`src/rtl/isu_ex_latch_pkg.sv`:
```
`default_nettype none
// +----------------------------------------------------------------------------+
// | isu_ex_latch_pkg                                                           |
// | Issue-packet layout and issue-port numbering shared by the priority        |
// | decoder and the issue-to-execute boundary register.                        |
// | Revision: 1.0                                                              |
// +----------------------------------------------------------------------------+
package isu_ex_latch_pkg;

  localparam int IS_INST_WIDTH    = 66;
  localparam int ISQ_IDX_BITS_NUM = 6;

  localparam int IS_BIT_INST_VLD  = 65;
  localparam int IS_BIT_IDX       = 64;
  localparam int IS_PREG_BITS     = 6;

  localparam int FUN_MULT_BIT     = 0;
  localparam int FUN_ADD1_BIT     = 1;
  localparam int FUN_ADD2_BIT     = 2;
  localparam int FUN_ADDR_BIT     = 3;
  localparam int FUN_NUM          = 4;

  localparam int MUL_CNT_BITS     = 4;

  typedef enum logic [1:0] {
    PORT_MULT = 2'd0,
    PORT_ALU1 = 2'd1,
    PORT_ALU2 = 2'd2,
    PORT_ADDR = 2'd3
  } isu_port_e;

  typedef struct packed {
    logic                                  vld;
    logic [ISQ_IDX_BITS_NUM-1:0]           idx;
    logic [IS_INST_WIDTH-ISQ_IDX_BITS_NUM-IS_PREG_BITS-2:0] payload;
    logic [IS_PREG_BITS-1:0]               preg;
  } is_pkt_t;

  function automatic logic is_pkt_vld(input logic [IS_INST_WIDTH-1:0] pkt);
    return pkt[IS_BIT_INST_VLD];
  endfunction

endpackage : isu_ex_latch_pkg
`default_nettype wire

```
`src/rtl/isu_ex_latch_port_reg.sv`:
```
`default_nettype none
// +----------------------------------------------------------------------------+
// | isu_port_reg                                                               |
// | One issue-port packet register: load on accept, optional hold, bubble      |
// | otherwise; flush clears only the valid bit of whatever is held.            |
// | Revision: 1.0                                                              |
// +----------------------------------------------------------------------------+
module isu_port_reg #(
  parameter int WIDTH   = 66,
  parameter int VLD_BIT = 65
) (
  input  logic             clk,
  input  logic             rst_n,
  input  logic [WIDTH-1:0] pkt_i,
  input  logic             acc_i,
  input  logic             hold_i,
  input  logic             flush_i,
  output logic [WIDTH-1:0] pkt_o
);

  logic [WIDTH-1:0] pkt_q;
  logic [WIDTH-1:0] pkt_d;

  always_comb begin
    pkt_d = '0;
    if (flush_i) begin
      pkt_d          = pkt_q;
      pkt_d[VLD_BIT] = 1'b0;
    end else if (acc_i) begin
      pkt_d = pkt_i;
    end else if (hold_i) begin
      pkt_d = pkt_q;
    end
  end

  always_ff @(posedge clk or negedge rst_n) begin
    if (!rst_n) begin
      pkt_q <= '0;
    end else begin
      pkt_q <= pkt_d;
    end
  end

  assign pkt_o = pkt_q;

endmodule : isu_port_reg
`default_nettype wire

```
`src/rtl/isu_ex_latch.sv`:
```
`default_nettype none
// +----------------------------------------------------------------------------+
// | isu_ex_latch                                                               |
// | Issue-to-execute boundary register for the mult/ALU1/ALU2/addr ports,      |
// | with multiplier occupancy tracking and the same-cycle ready vector.        |
// | Revision: 1.0                                                              |
// +----------------------------------------------------------------------------+
module isu_ex_latch #(
  parameter int IS_INST_WIDTH    = isu_ex_latch_pkg::IS_INST_WIDTH,
  parameter int ISQ_IDX_BITS_NUM = isu_ex_latch_pkg::ISQ_IDX_BITS_NUM,
  parameter int MUL_LAT          = 3
) (
  input  logic                     clk,
  input  logic                     rst_n,
  input  logic [IS_INST_WIDTH-1:0] mul_ins_to_rf,
  input  logic [IS_INST_WIDTH-1:0] alu1_ins_to_rf,
  input  logic [IS_INST_WIDTH-1:0] alu2_ins_to_rf,
  input  logic [IS_INST_WIDTH-1:0] adr_ins_to_rf,
  input  logic                     mem_stall,
  input  logic                     flush,
  output logic [3:0]               fun_rdy_frm_exe,
  output logic [IS_INST_WIDTH-1:0] mul_ins_to_ex,
  output logic [IS_INST_WIDTH-1:0] alu1_ins_to_ex,
  output logic [IS_INST_WIDTH-1:0] alu2_ins_to_ex,
  output logic [IS_INST_WIDTH-1:0] adr_ins_to_ex,
  output logic                     issue_err
);

  import isu_ex_latch_pkg::*;

  localparam logic [MUL_CNT_BITS-1:0] MUL_LAT_LOAD = MUL_CNT_BITS'(MUL_LAT - 1);

  if (MUL_LAT < 1 || MUL_LAT > 15 || ISQ_IDX_BITS_NUM >= IS_INST_WIDTH) begin : g_param_check
    $error("isu_ex_latch: illegal parameter combination");
  end

  logic [IS_INST_WIDTH-1:0]  pkt_rf [FUN_NUM];
  logic [IS_INST_WIDTH-1:0]  pkt_ex [FUN_NUM];
  logic [FUN_NUM-1:0]        rdy;
  logic [FUN_NUM-1:0]        vld;
  logic [FUN_NUM-1:0]        acc;
  logic [FUN_NUM-1:0]        hold;

  logic [MUL_CNT_BITS-1:0]   mul_cnt_q;
  logic [MUL_CNT_BITS-1:0]   mul_cnt_d;
  logic                      issue_err_q;
  logic                      issue_err_d;

  assign pkt_rf[FUN_MULT_BIT] = mul_ins_to_rf;
  assign pkt_rf[FUN_ADD1_BIT] = alu1_ins_to_rf;
  assign pkt_rf[FUN_ADD2_BIT] = alu2_ins_to_rf;
  assign pkt_rf[FUN_ADDR_BIT] = adr_ins_to_rf;

  // Deliberate same-cycle path from flush/mem_stall into the decoder.
  always_comb begin
    rdy               = '0;
    rdy[FUN_MULT_BIT] = (mul_cnt_q == '0) & ~flush;
    rdy[FUN_ADD1_BIT] = ~flush;
    rdy[FUN_ADD2_BIT] = ~flush;
    rdy[FUN_ADDR_BIT] = ~mem_stall & ~flush;
  end

  for (genvar p = 0; p < FUN_NUM; p++) begin : g_port
    assign vld[p]  = is_pkt_vld(pkt_rf[p]);
    assign acc[p]  = vld[p] & rdy[p];
    // Only the address path waits on the memory side; other ports bubble.
    assign hold[p] = (p == FUN_ADDR_BIT) ? mem_stall : 1'b0;

    isu_port_reg #(
      .WIDTH   (IS_INST_WIDTH),
      .VLD_BIT (IS_BIT_INST_VLD)
    ) u_port_reg (
      .clk     (clk),
      .rst_n   (rst_n),
      .pkt_i   (pkt_rf[p]),
      .acc_i   (acc[p]),
      .hold_i  (hold[p]),
      .flush_i (flush),
      .pkt_o   (pkt_ex[p])
    );
  end

  always_comb begin
    mul_cnt_d = mul_cnt_q;
    if (flush) begin
      mul_cnt_d = '0;
    end else if (acc[FUN_MULT_BIT]) begin
      mul_cnt_d = MUL_LAT_LOAD;
    end else if (mul_cnt_q != '0) begin
      mul_cnt_d = mul_cnt_q - MUL_CNT_BITS'(1);
    end
  end

  // Sticky until reset; a packet offered to a blocked port is dropped.
  always_comb begin
    issue_err_d = issue_err_q | (~flush & (|(vld & ~rdy)));
  end

  always_ff @(posedge clk or negedge rst_n) begin
    if (!rst_n) begin
      mul_cnt_q   <= '0;
      issue_err_q <= 1'b0;
    end else begin
      mul_cnt_q   <= mul_cnt_d;
      issue_err_q <= issue_err_d;
    end
  end

  assign fun_rdy_frm_exe = rdy;
  assign mul_ins_to_ex   = pkt_ex[FUN_MULT_BIT];
  assign alu1_ins_to_ex  = pkt_ex[FUN_ADD1_BIT];
  assign alu2_ins_to_ex  = pkt_ex[FUN_ADD2_BIT];
  assign adr_ins_to_ex   = pkt_ex[FUN_ADDR_BIT];
  assign issue_err       = issue_err_q;

endmodule : isu_ex_latch
`default_nettype wire

```
`config.mk`:
```
export PLATFORM = asap7
export DESIGN_NAME = isu_ex_latch
export DESIGN_NICKNAME = d
export VERILOG_FILES = /design/src/rtl/isu_ex_latch_pkg.sv /design/src/rtl/isu_ex_latch_port_reg.sv /design/src/rtl/isu_ex_latch.sv
export SDC_FILE = /design/constraint.sdc
export NUM_CORES = 1
export LEC_CHECK = 0
export BUFFER_PORTS_ARGS = -buffer_cell BUFx2_ASAP7_75t_R
export CORE_AREA = 1.5 1.5 16.7 32
export CORNER = BC
export DETAILED_ROUTE_END_ITERATION = 8
export DIE_AREA = 0 0 18.2 33.5
export SYNTH_ARGS = -nofsm -noshare
export SYNTH_HDL_FRONTEND = slang
export SYNTH_SLANG_ARGS = --single-unit
```
`constraint.sdc`:
```
# times in ps, capacitances in fF
create_clock -name clk -period 210 [get_ports clk]
set_clock_uncertainty 20 [all_clocks]
set_input_delay 21 -clock clk [delete_from_list [all_inputs] [get_ports clk]]
set_output_delay 21 -clock clk [all_outputs]
set_load 1 [all_outputs]
```
## After elaboration in Yosys (flattened, before gate mapping)

Index checks and enable logic that the tools add are counted.

- Input port bits: 268
- Logic and storage cells: 42
- Flip-flop bits (word level): 269

- Reduce and logical (&&, ||, !) cells: 5
- Bitwise operators: 12
- Add/subtract/negate cells: 1
- Eq/ne operators: 2
- Mux-type cells: 12

Operators by type and width:

| operator | count |
|---|---|
| 66-bit 2-to-1 mux | 9 |
| 4-bit 2-to-1 mux | 3 |
| 1-bit bitwise AND | 7 |
| 4-bit bitwise AND | 1 |
| 4-bit zero test | 1 |
| 4-bit inverter | 1 |
| 4-bit nonzero test | 1 |
| 4-bit OR reduction | 1 |
| 4-bit by 1-bit subtractor with 4-bit output (second input constant) | 1 |
| 3-bit by 1-bit != test with 1-bit output (second input constant) | 1 |
| 3-bit nonzero test | 1 |
| 2-bit by 1-bit != test with 1-bit output (second input constant) | 1 |
| 1-bit inverter | 2 |
| 2-bit AND reduction | 1 |
| 1-bit bitwise OR | 1 |

## Logic depth before layout (Yosys ltp)

Gate-level depths: netlist (run 1).

- Depth after elaboration: 7
- Depth in mapped cells: 7
- Mapped depth without buffers: 4

## By module

A second synthesis (run 1) with hierarchy kept.

- Cells, all modules: 930
- Area total of the unflattened synthesis: 156.021 um2

By module, submodules not included:

| module | area each (um2) | instances | cells each |
|---|---|---|---|
| isu_port_reg | 37.981 | 4 | 225 |
| isu_ex_latch | 4.097 | 1 | 30 |

## Worst setup path before layout (run 1)

No wires, ideal clock.

- Path kind: flip-flop to flip-flop
- From: reg mul_cnt_q[0]
- To: reg g_port[0].u_port_reg.pkt_q[15]
- Arrival time: 143.6 ps
- Cell stages (with the launch flop): 6
- Clock period less this slack: 178.5 ps
- Path buffers: 2
- Data required time: 175.1 ps
- Path slack: 31.5 ps
- Cells stage by stage: DFFASRHQNx1 -> AND3x4 -> AND2x2 -> BUFx4f -> BUFx2 -> AO32x1

- Word-level cells in the longest chain between the ends: 4

RTL lines:

| item | line | source |
|---|---|---|
| start, declared | isu_ex_latch.sv:44 | `logic [MUL_CNT_BITS-1:0] mul_cnt_q;` |
| start signal, assigned | isu_ex_latch.sv:104 | `mul_cnt_q <= mul_cnt_d;` |
| 4-bit zero test | isu_ex_latch.sv:57 | `rdy[FUN_MULT_BIT] = (mul_cnt_q == '0) & ~flush;` |
| 1-bit bitwise AND | isu_ex_latch.sv:57 |  |
| 1-bit bitwise AND | isu_ex_latch.sv:65 | `assign acc[p] = vld[p] & rdy[p];` |
| 66-bit 2-to-1 mux | isu_ex_latch_port_reg.sv:29 | `end else if (acc_i) begin` |
| end signal, assigned | isu_ex_latch_port_reg.sv:40 | `pkt_q <= pkt_d;` |
| end, declared | isu_ex_latch_port_reg.sv:21 | `logic [WIDTH-1:0] pkt_q;` |

No other way between the ends.
A chain may end at the register's enable or synchronous reset.

## Final worst setup path (run 1)

- From: reg mul_cnt_q[2]
- To: out fun_rdy_frm_exe[0]

- Word-level cells in the longest chain between the ends: 2

RTL lines:

| item | line | source |
|---|---|---|
| 4-bit zero test | isu_ex_latch.sv:57 |  |
| 1-bit bitwise AND | isu_ex_latch.sv:57 |  |
| end, declared | isu_ex_latch.sv:21 | `output logic [3:0] fun_rdy_frm_exe,` |

No other way between the ends.

==> summary.txt, run 1 <==
Mapped Avg Cell Area: 0.166 um2
Boundary Pins: 537
H-tree depth: 1
fillers: 2031
largest family of logic cells by synthesized area: compound AO/OA/AOI/OAI gates
total gr overflow: 0
#FFs+latches synth: 269
simple-gate area share of the yosys netlist: 4.62%
P_leak: 128 nW
dpl ws: 27.1 ps
DR pass1 iterations: 4
endpoints failing setup: 0
Inserted Diodes: 0
Worst Path Max Fanout: 2
CTS Sinks: 269
Syn. warnings: 1
crit path cell chain: AND3x4 -> AND3x1 -> BUFx3
Initial Util: 34.7%
Bufs and invs on worst path: 1
HP Class: input pin to register
Clk Latency, worst-skew pair: 64 ps
Mapped Cells: 957
wire per inst: 2.01 um
DP HPWL: 3.72 mm
root buf cell: BUFx8
Max Fclk: 4840 MHz
TritonCTS clock tree: done
clock buffer count from CTS: 14
CTS Buffer Depth: 3
largest net degree at the start of global routing: 68
failing checks: negative hold slack
critical path class: register to output port
Setup WS post-layout: 3.18 ps
Final nets: 2875
Via density: 5.88
chip height: 33.5 um
RePlAce Congestion: 0.587
XOR/XNOR Fraction of Synth Area: 0.202%
Netlist Area Pre-Place: 159 um2
VDD IR max: 8.63 mV
Worst Setup Start Kind: register
DR vias: 16679
Crit path required time: 169 ps
sequential fraction of the synthesis area: 64.1%
core area: 459 um2
DRT iter0 DRCs: 305
Worst path max stage delay: 46 ps
adder-cell area share of the yosys netlist: 0%
Pins Over Slew Limit: 0
Final Hold Viols: 182
# port buffers: 536
Post-route DRC: 0
number of global-route vias before repair: 13616
Critical Path End Type: output port
Clk pin slew, worst setup/hold paths: 18 ps
CP arrival: 166 ps
Largest delay share family, worst path: flip-flops
final hold slack: -25.9 ps
GRT Total Usage: 9.61%
share of layout cells above drive strength 1: 58.0%
Die Wd: 18.2 um
post-layout util: 61.6%
status: complete, but fails checks
Max-slew headroom: 54.2%
total wire length: 5.71 mm
area of the die: 610 um2
min Tclk post-route: 207 ps
RSZ-0062 raised after global routing: yes
global-route wire length before repair: 7.52 mm
Compound-Gate Fraction of Synth Area: 19.6%
power per cell area: 17100 nW/um2
Row Count: 112
MaxCap Viol Count: 0
Final Cycle Share: 98.5%
slowest CP cell: DFFASRHQNx1
synth-to-layout area growth: 77.6%
Worst Max-Slew Pin Slew: 146 ps
post-route ant nets: 0
Cell variety after synth: 25
==> cell families after synthesis <==
kind of cell	after synthesis
buffers and inverters	341
flip-flops	269
AO/OA/AOI/OAI	263
AND/OR/NAND/NOR	81
XOR/XNOR	2
other	1
==> worst register-to-register path, stage by stage, from the launching register on <==
cell         delay (ps)
DFFASRHQNx1          46
AND3x4               23
BUFx3                14
AND2x2               17
BUFx6f               21
AO32x1               40
==> final cells by class <==
type	instances	area, um2	share of cell area [%]
Clock inverter	2	0.204	0.0722
Multi-Input combinational cell	346	38.9	13.8
Tap cell	224	6.53	2.31
Clock buffer	20	5.16	1.83
Sequential cell	269	102	36.1
Timing Repair Buffer	1438	106	37.6
Tie cell	269	11.8	4.16
Inverter	269	11.9	4.19
==> where the power goes <==
group	internal (mW)	switching (mW)
Combinational	0.919	0.783
Clock	0.691	0.649
Sequential	1.70	0.0814
==> flip-flops by register name, summed over array words and instances (netlist names) <==
signal	count
g_port.u_port_reg.pkt_o	264
mul_cnt_q	4
issue_err	1
==> through the flow <==
| step | hold slack (ps) | total power, mW | instances | area, um2 | setup TNS (ps) |
|---|---|---|---|---|---|
| final | -25.9 | 4.82 | 2837 | 283 | 0 |
| after global routing | -29.9 | 4.97 | 2837 | 283 | -4.34 |
| after CTS | -52.3 | 4.58 | 2361 | 248 | -3.63 |
| after detailed placement | 9.30 | 3.04 | 1941 | 214 | 0 |
| after global placement | 9.13 | 3.04 | 1941 | 214 | 0 |
| after floorplan | -15.9 | 2.53 | 1225 | 171 | 0 |
==> cells in the final DEF (no fill, tap or decap) <==
master / count
TIEHIx1: 269
INVx1: 267
AND2x2: 8
OA21x2: 1
AO32x1: 65
AO22x1: 130
BUFx2: 1405
AND3x4: 1
BUFx6f: 16
OA211x2: 1
AO221x1: 1
AO21x2: 39
AO21x1: 26
XNOR2x2: 2
DFFASRHQNx1: 269
INVx5: 3
BUFx3: 18
OR3x1: 1
AND3x1: 68
BUFx12: 2
AND2x4: 1
BUFx8: 4
BUFx5: 1
BUFx16f: 12
OR2x6: 1
INVx3: 1
NAND2x1: 1
==> worst paths after layout <==
check / from / end / slack (ps) / cells past startpoint
min reg2reg: g_port[0].u_port_reg.pkt_o[37]$_DFFE_PN0N_ / g_port[0].u_port_reg.pkt_o[37]$_DFFE_PN0N_ / 26 / 2
min: mul_ins_to_rf[3] / g_port[0].u_port_reg.pkt_o[3]$_DFFE_PN0N_ / -26 / 4
max in group asynchronous: rst_n / g_port[0].u_port_reg.pkt_o[55]$_DFFE_PN0N_ / 73 / 6
min in group asynchronous: rst_n / g_port[3].u_port_reg.pkt_o[33]$_DFFE_PN0P_ / 3 / 5
max reg2reg: mul_cnt_q[0]$_DFFE_PN0P_ / g_port[0].u_port_reg.pkt_o[42]$_DFFE_PN0N_ / 13 / 5
max: mul_cnt_q[2]$_DFFE_PN0P_ / fun_rdy_frm_exe[0] / 3 / 3
==> synth_stat cells <==
library cell / n / area [um2]
BUFx3: 2 / 0.175
INVx5: 1 / 0.102
AO22x1: 130 / 17.1
BUFx12f: 2 / 0.525
AO21x1: 26 / 2.27
NAND2x1: 1 / 0.0875
BUFx2: 58 / 4.23
OR2x6: 1 / 0.175
AO21x2: 39 / 3.98
AND3x1: 68 / 5.95
BUFx6f: 9 / 1.31
XNOR2x2: 2 / 0.321
AO32x1: 65 / 7.58
OA21x2: 1 / 0.102
INVx3: 1 / 0.0729
OR3x1: 1 / 0.0875
AND2x4: 1 / 0.146
AND2x2: 8 / 0.700
AO221x1: 1 / 0.146
AND3x4: 1 / 0.204
DFFASRHQNx1: 269 / 102
TIEHIx1: 1 / 0.0437
INVx1: 267 / 11.7
BUFx4f: 1 / 0.117
OA211x2: 1 / 0.117
==> repair_timing <==
action,CTS,global route
gates resized for setup,1,0
hold buffers,396,474
endpoints found under the setup margin,1,1
pin swaps,1,0
setup buffers,2,2
hold endpoints to repair,537,268
==> metal layers <==
metal / GRT usage (%) / wire length (um) / vias up
M7: 0 / 0 / -
M6: 0 / 0 / 0
M5: 2.64 / 203 / 0
M4: 6.01 / 976 / 210
M3: 18.6 / 2760 / 1539
M2: 20.2 / 1780 / 8770
M1: - / - / 6160
Power figures use the tool's default switching activity.
==> inputs of run 2 (changes only) <==
--- a/config.mk
+++ b/config.mk
@@ -6,10 +6,10 @@
 export NUM_CORES = 1
 export LEC_CHECK = 0
 export BUFFER_PORTS_ARGS = -buffer_cell BUFx2_ASAP7_75t_R
-export CORE_AREA = 1.5 1.5 16.7 32
+export CORE_AREA = 1.5 1.5 24.1 22.1
 export CORNER = BC
 export DETAILED_ROUTE_END_ITERATION = 8
-export DIE_AREA = 0 0 18.2 33.5
+export DIE_AREA = 0 0 25.6 23.6
 export SYNTH_ARGS = -nofsm -noshare
 export SYNTH_HDL_FRONTEND = slang
 export SYNTH_SLANG_ARGS = --single-unit
==> summary.txt, run 2 (same netlist as run 1, synthesis figures left out) <==
hold path depth: 3 (was 4)
root buf cell: BUFx8 (unchanged)
commonest non-fill, non-tap cell in the layout: BUFx2 (unchanged)
RePlAce Congestion: 0.596 (was 0.587)
RSZ-0062 raised after global routing: yes (unchanged)
clock buffer count from CTS: 16 (was 14)
slowest CP cell: DFFASRHQNx1 (unchanged)
# port buffers: 536 (unchanged)
total wire length: 5.82 mm (was 5.71 mm)
Row Count: 75 (was 112)
P_leak: 129 nW (was 128 nW)
failing checks: negative hold slack (unchanged)
area of the die: 604 um2 (was 610 um2)
Bufs and invs on worst path: 1 (unchanged)
Worst Path Max Fanout: 3 (was 2)
Critical Path End Type: output port (unchanged)
Clk pin slew, worst setup/hold paths: 13 ps (was 18 ps)
GRT Total Usage: 10.1% (was 9.61%)
Final nets: 2859 (was 2875)
share of layout cells above drive strength 1: 57.8% (was 58.0%)
DP HPWL: 3.79 mm (was 3.72 mm)
min Tclk post-route: 206 ps (was 207 ps)
Post-route DRC: 0 (unchanged)
critical path class: register to output port (unchanged)
Final Hold Viols: 205 (was 182)
chip height: 23.6 um (was 33.5 um)
Worst path depth: 3 (unchanged)
status: complete, but fails checks (unchanged)
Worst Setup Start Kind: register (unchanged)
Inserted Diodes: 0 (unchanged)
Via density: 6.12 (was 5.88)
Die Wd: 25.6 um (was 18.2 um)
Finished Layout Cells: 2751 (was 2837)
multi-input logic area: 38.9 um2 (unchanged)
CP arrival: 165 ps (was 166 ps)
crit path cell chain: AND3x4 -> AND3x1 -> BUFx3 (unchanged)
post-route ant nets: 0 (unchanged)
DR pass1 iterations: 4 (unchanged)
total gr overflow: 0 (unchanged)
Pins Over Slew Limit: 0 (unchanged)
max reg flops: 264 (unchanged)
Boundary Pins: 537 (unchanged)
Max-slew headroom: 25.6% (was 54.2%)
Crit path required time: 169 ps (about the same)
largest net degree at the start of global routing: 104 (was 68)
Worst Max-Slew Pin Slew: 238 ps (was 146 ps)
Final Cycle Share: 98.0% (was 98.5%)
fillers: 2070 (was 2031)
CTS Sinks: 269 (unchanged)
dpl cells: 1873 (was 1941)
DRT iter0 DRCs: 417 (was 305)
commonest non-fill, non-tap cells in the layout: BUFx2, DFFASRHQNx1, TIEHIx1 (unchanged)
synth-to-layout area growth: 76.1% (was 77.6%)
Worst path max stage delay: 45 ps (was 46 ps)
core area: 457 um2 (was 459 um2)
Clk Latency, worst-skew pair: 63 ps (was 64 ps)
Max Fclk: 4860 MHz (was 4840 MHz)
Largest delay share family, worst path: flip-flops (unchanged)
number of global-route vias before repair: 13363 (was 13616)
MaxCap Viol Count: 0 (unchanged)
final hold slack: -39.7 ps (was -25.9 ps)
H-tree depth: 1 (unchanged)
power per cell area: 17900 nW/um2 (was 17100 nW/um2)
Worst Reg-to-Reg Cells: 5 (unchanged)
global-route wire length before repair: 7.76 mm (was 7.52 mm)
VDD IR max: 8.16 mV (was 8.63 mV)
CTS Buffer Depth: 3 (unchanged)
HP Class: input pin to register (unchanged)
Design Power: 5.02 mW (was 4.82 mW)
Reg area: 102 um2 (unchanged)
wire per inst: 2.11 um (was 2.01 um)
TritonCTS clock tree: done (unchanged)
DR vias: 16823 (was 16679)
Initial Util: 34.8% (was 34.7%)
endpoints failing setup: 0 (unchanged)
## run 2: changes by cell type in the layout (fill, tap and decap cells not counted), sizes merged
cell	delta
BUF	-16
CKINVDC	+1
INV	+3
## run 2: worst paths after layout
kind	start	end	slack, ps
worst min register to register	issue_err$_DFF_PN0_	issue_err$_DFF_PN0_	30
worst max-delay path	mul_cnt_q[1]$_DFFE_PN0P_	fun_rdy_frm_exe[0]	4
worst min-delay path	adr_ins_to_rf[27]	g_port[3].u_port_reg.pkt_o[27]$_DFFE_PN0P_	-40
min in group asynchronous	rst_n	g_port[2].u_port_reg.pkt_o[10]$_DFFE_PN0N_	12
worst max register to register	mul_cnt_q[1]$_DFFE_PN0P_	g_port[0].u_port_reg.pkt_o[25]$_DFFE_PN0N_	11
max in group asynchronous	rst_n	g_port[3].u_port_reg.pkt_o[55]$_DFFE_PN0P_	48
## run 2: what timing repair did
item / 4_1_cts / 5_1_grt
hold buffers: 384 / 462
cloned: 0 / 0
endpoints found under the hold margin: 402 / 269
gates resized for setup: 1 / 0
setup buffers: 3 / 1
setup endpoints to repair: 1 / 1
pin swaps: 1 / 1
## run 2: layout make-up
type | instances | share of cell area [%]
well taps | 150 | 1.56
repair buffers | 1420 | 37.5
tie cells | 269 | 4.20
flip-flops and latches | 269 | 36.4
clock buffers | 22 | 1.99
multi-input cells | 346 | 13.9
clock inverters | 6 | 0.291
inverters | 269 | 4.23
## run 2: metrics by stage
step                utilization [%]  cell area (um2)  setup TNS [ps]  setup WS [ps]
finish                         61.3              280               0           4.14
CTS                            53.9              246         -0.0566        -0.0566
global placement               46.3              212               0           28.3
floorplan                         -              171               0           31.5
global route                   61.3              280           -2.26          -2.26
detailed placement             46.3              212               0           26.1
## run 2: worst reg2reg max path, stage delays in order (launching register included)
cell and delay, ps:
DFFASRHQNx1 45, AND3x4 23, AND2x2 19, BUFx6f 23
AO32x1 41, BUFx2 14
## run 2: power breakdown
part | switching (mW) | internal (mW)
clock network | 0.710 | 0.755
registers | 0.0802 | 1.70
logic | 0.803 | 0.968
## run 2: per-layer routing
layer / wire length, um / GRT usage, % / vias up / part of all wire (%)
M7: 0 / 0 / - / 0
M1: - / - / 6132 / -
M5: 330 / 3.33 / 4 / 5.7
M6: 0 / 0 / 0 / 0
M4: 1030 / 7.01 / 299 / 18
M2: 1760 / 21.2 / 8758 / 30
M3: 2700 / 18.7 / 1630 / 46
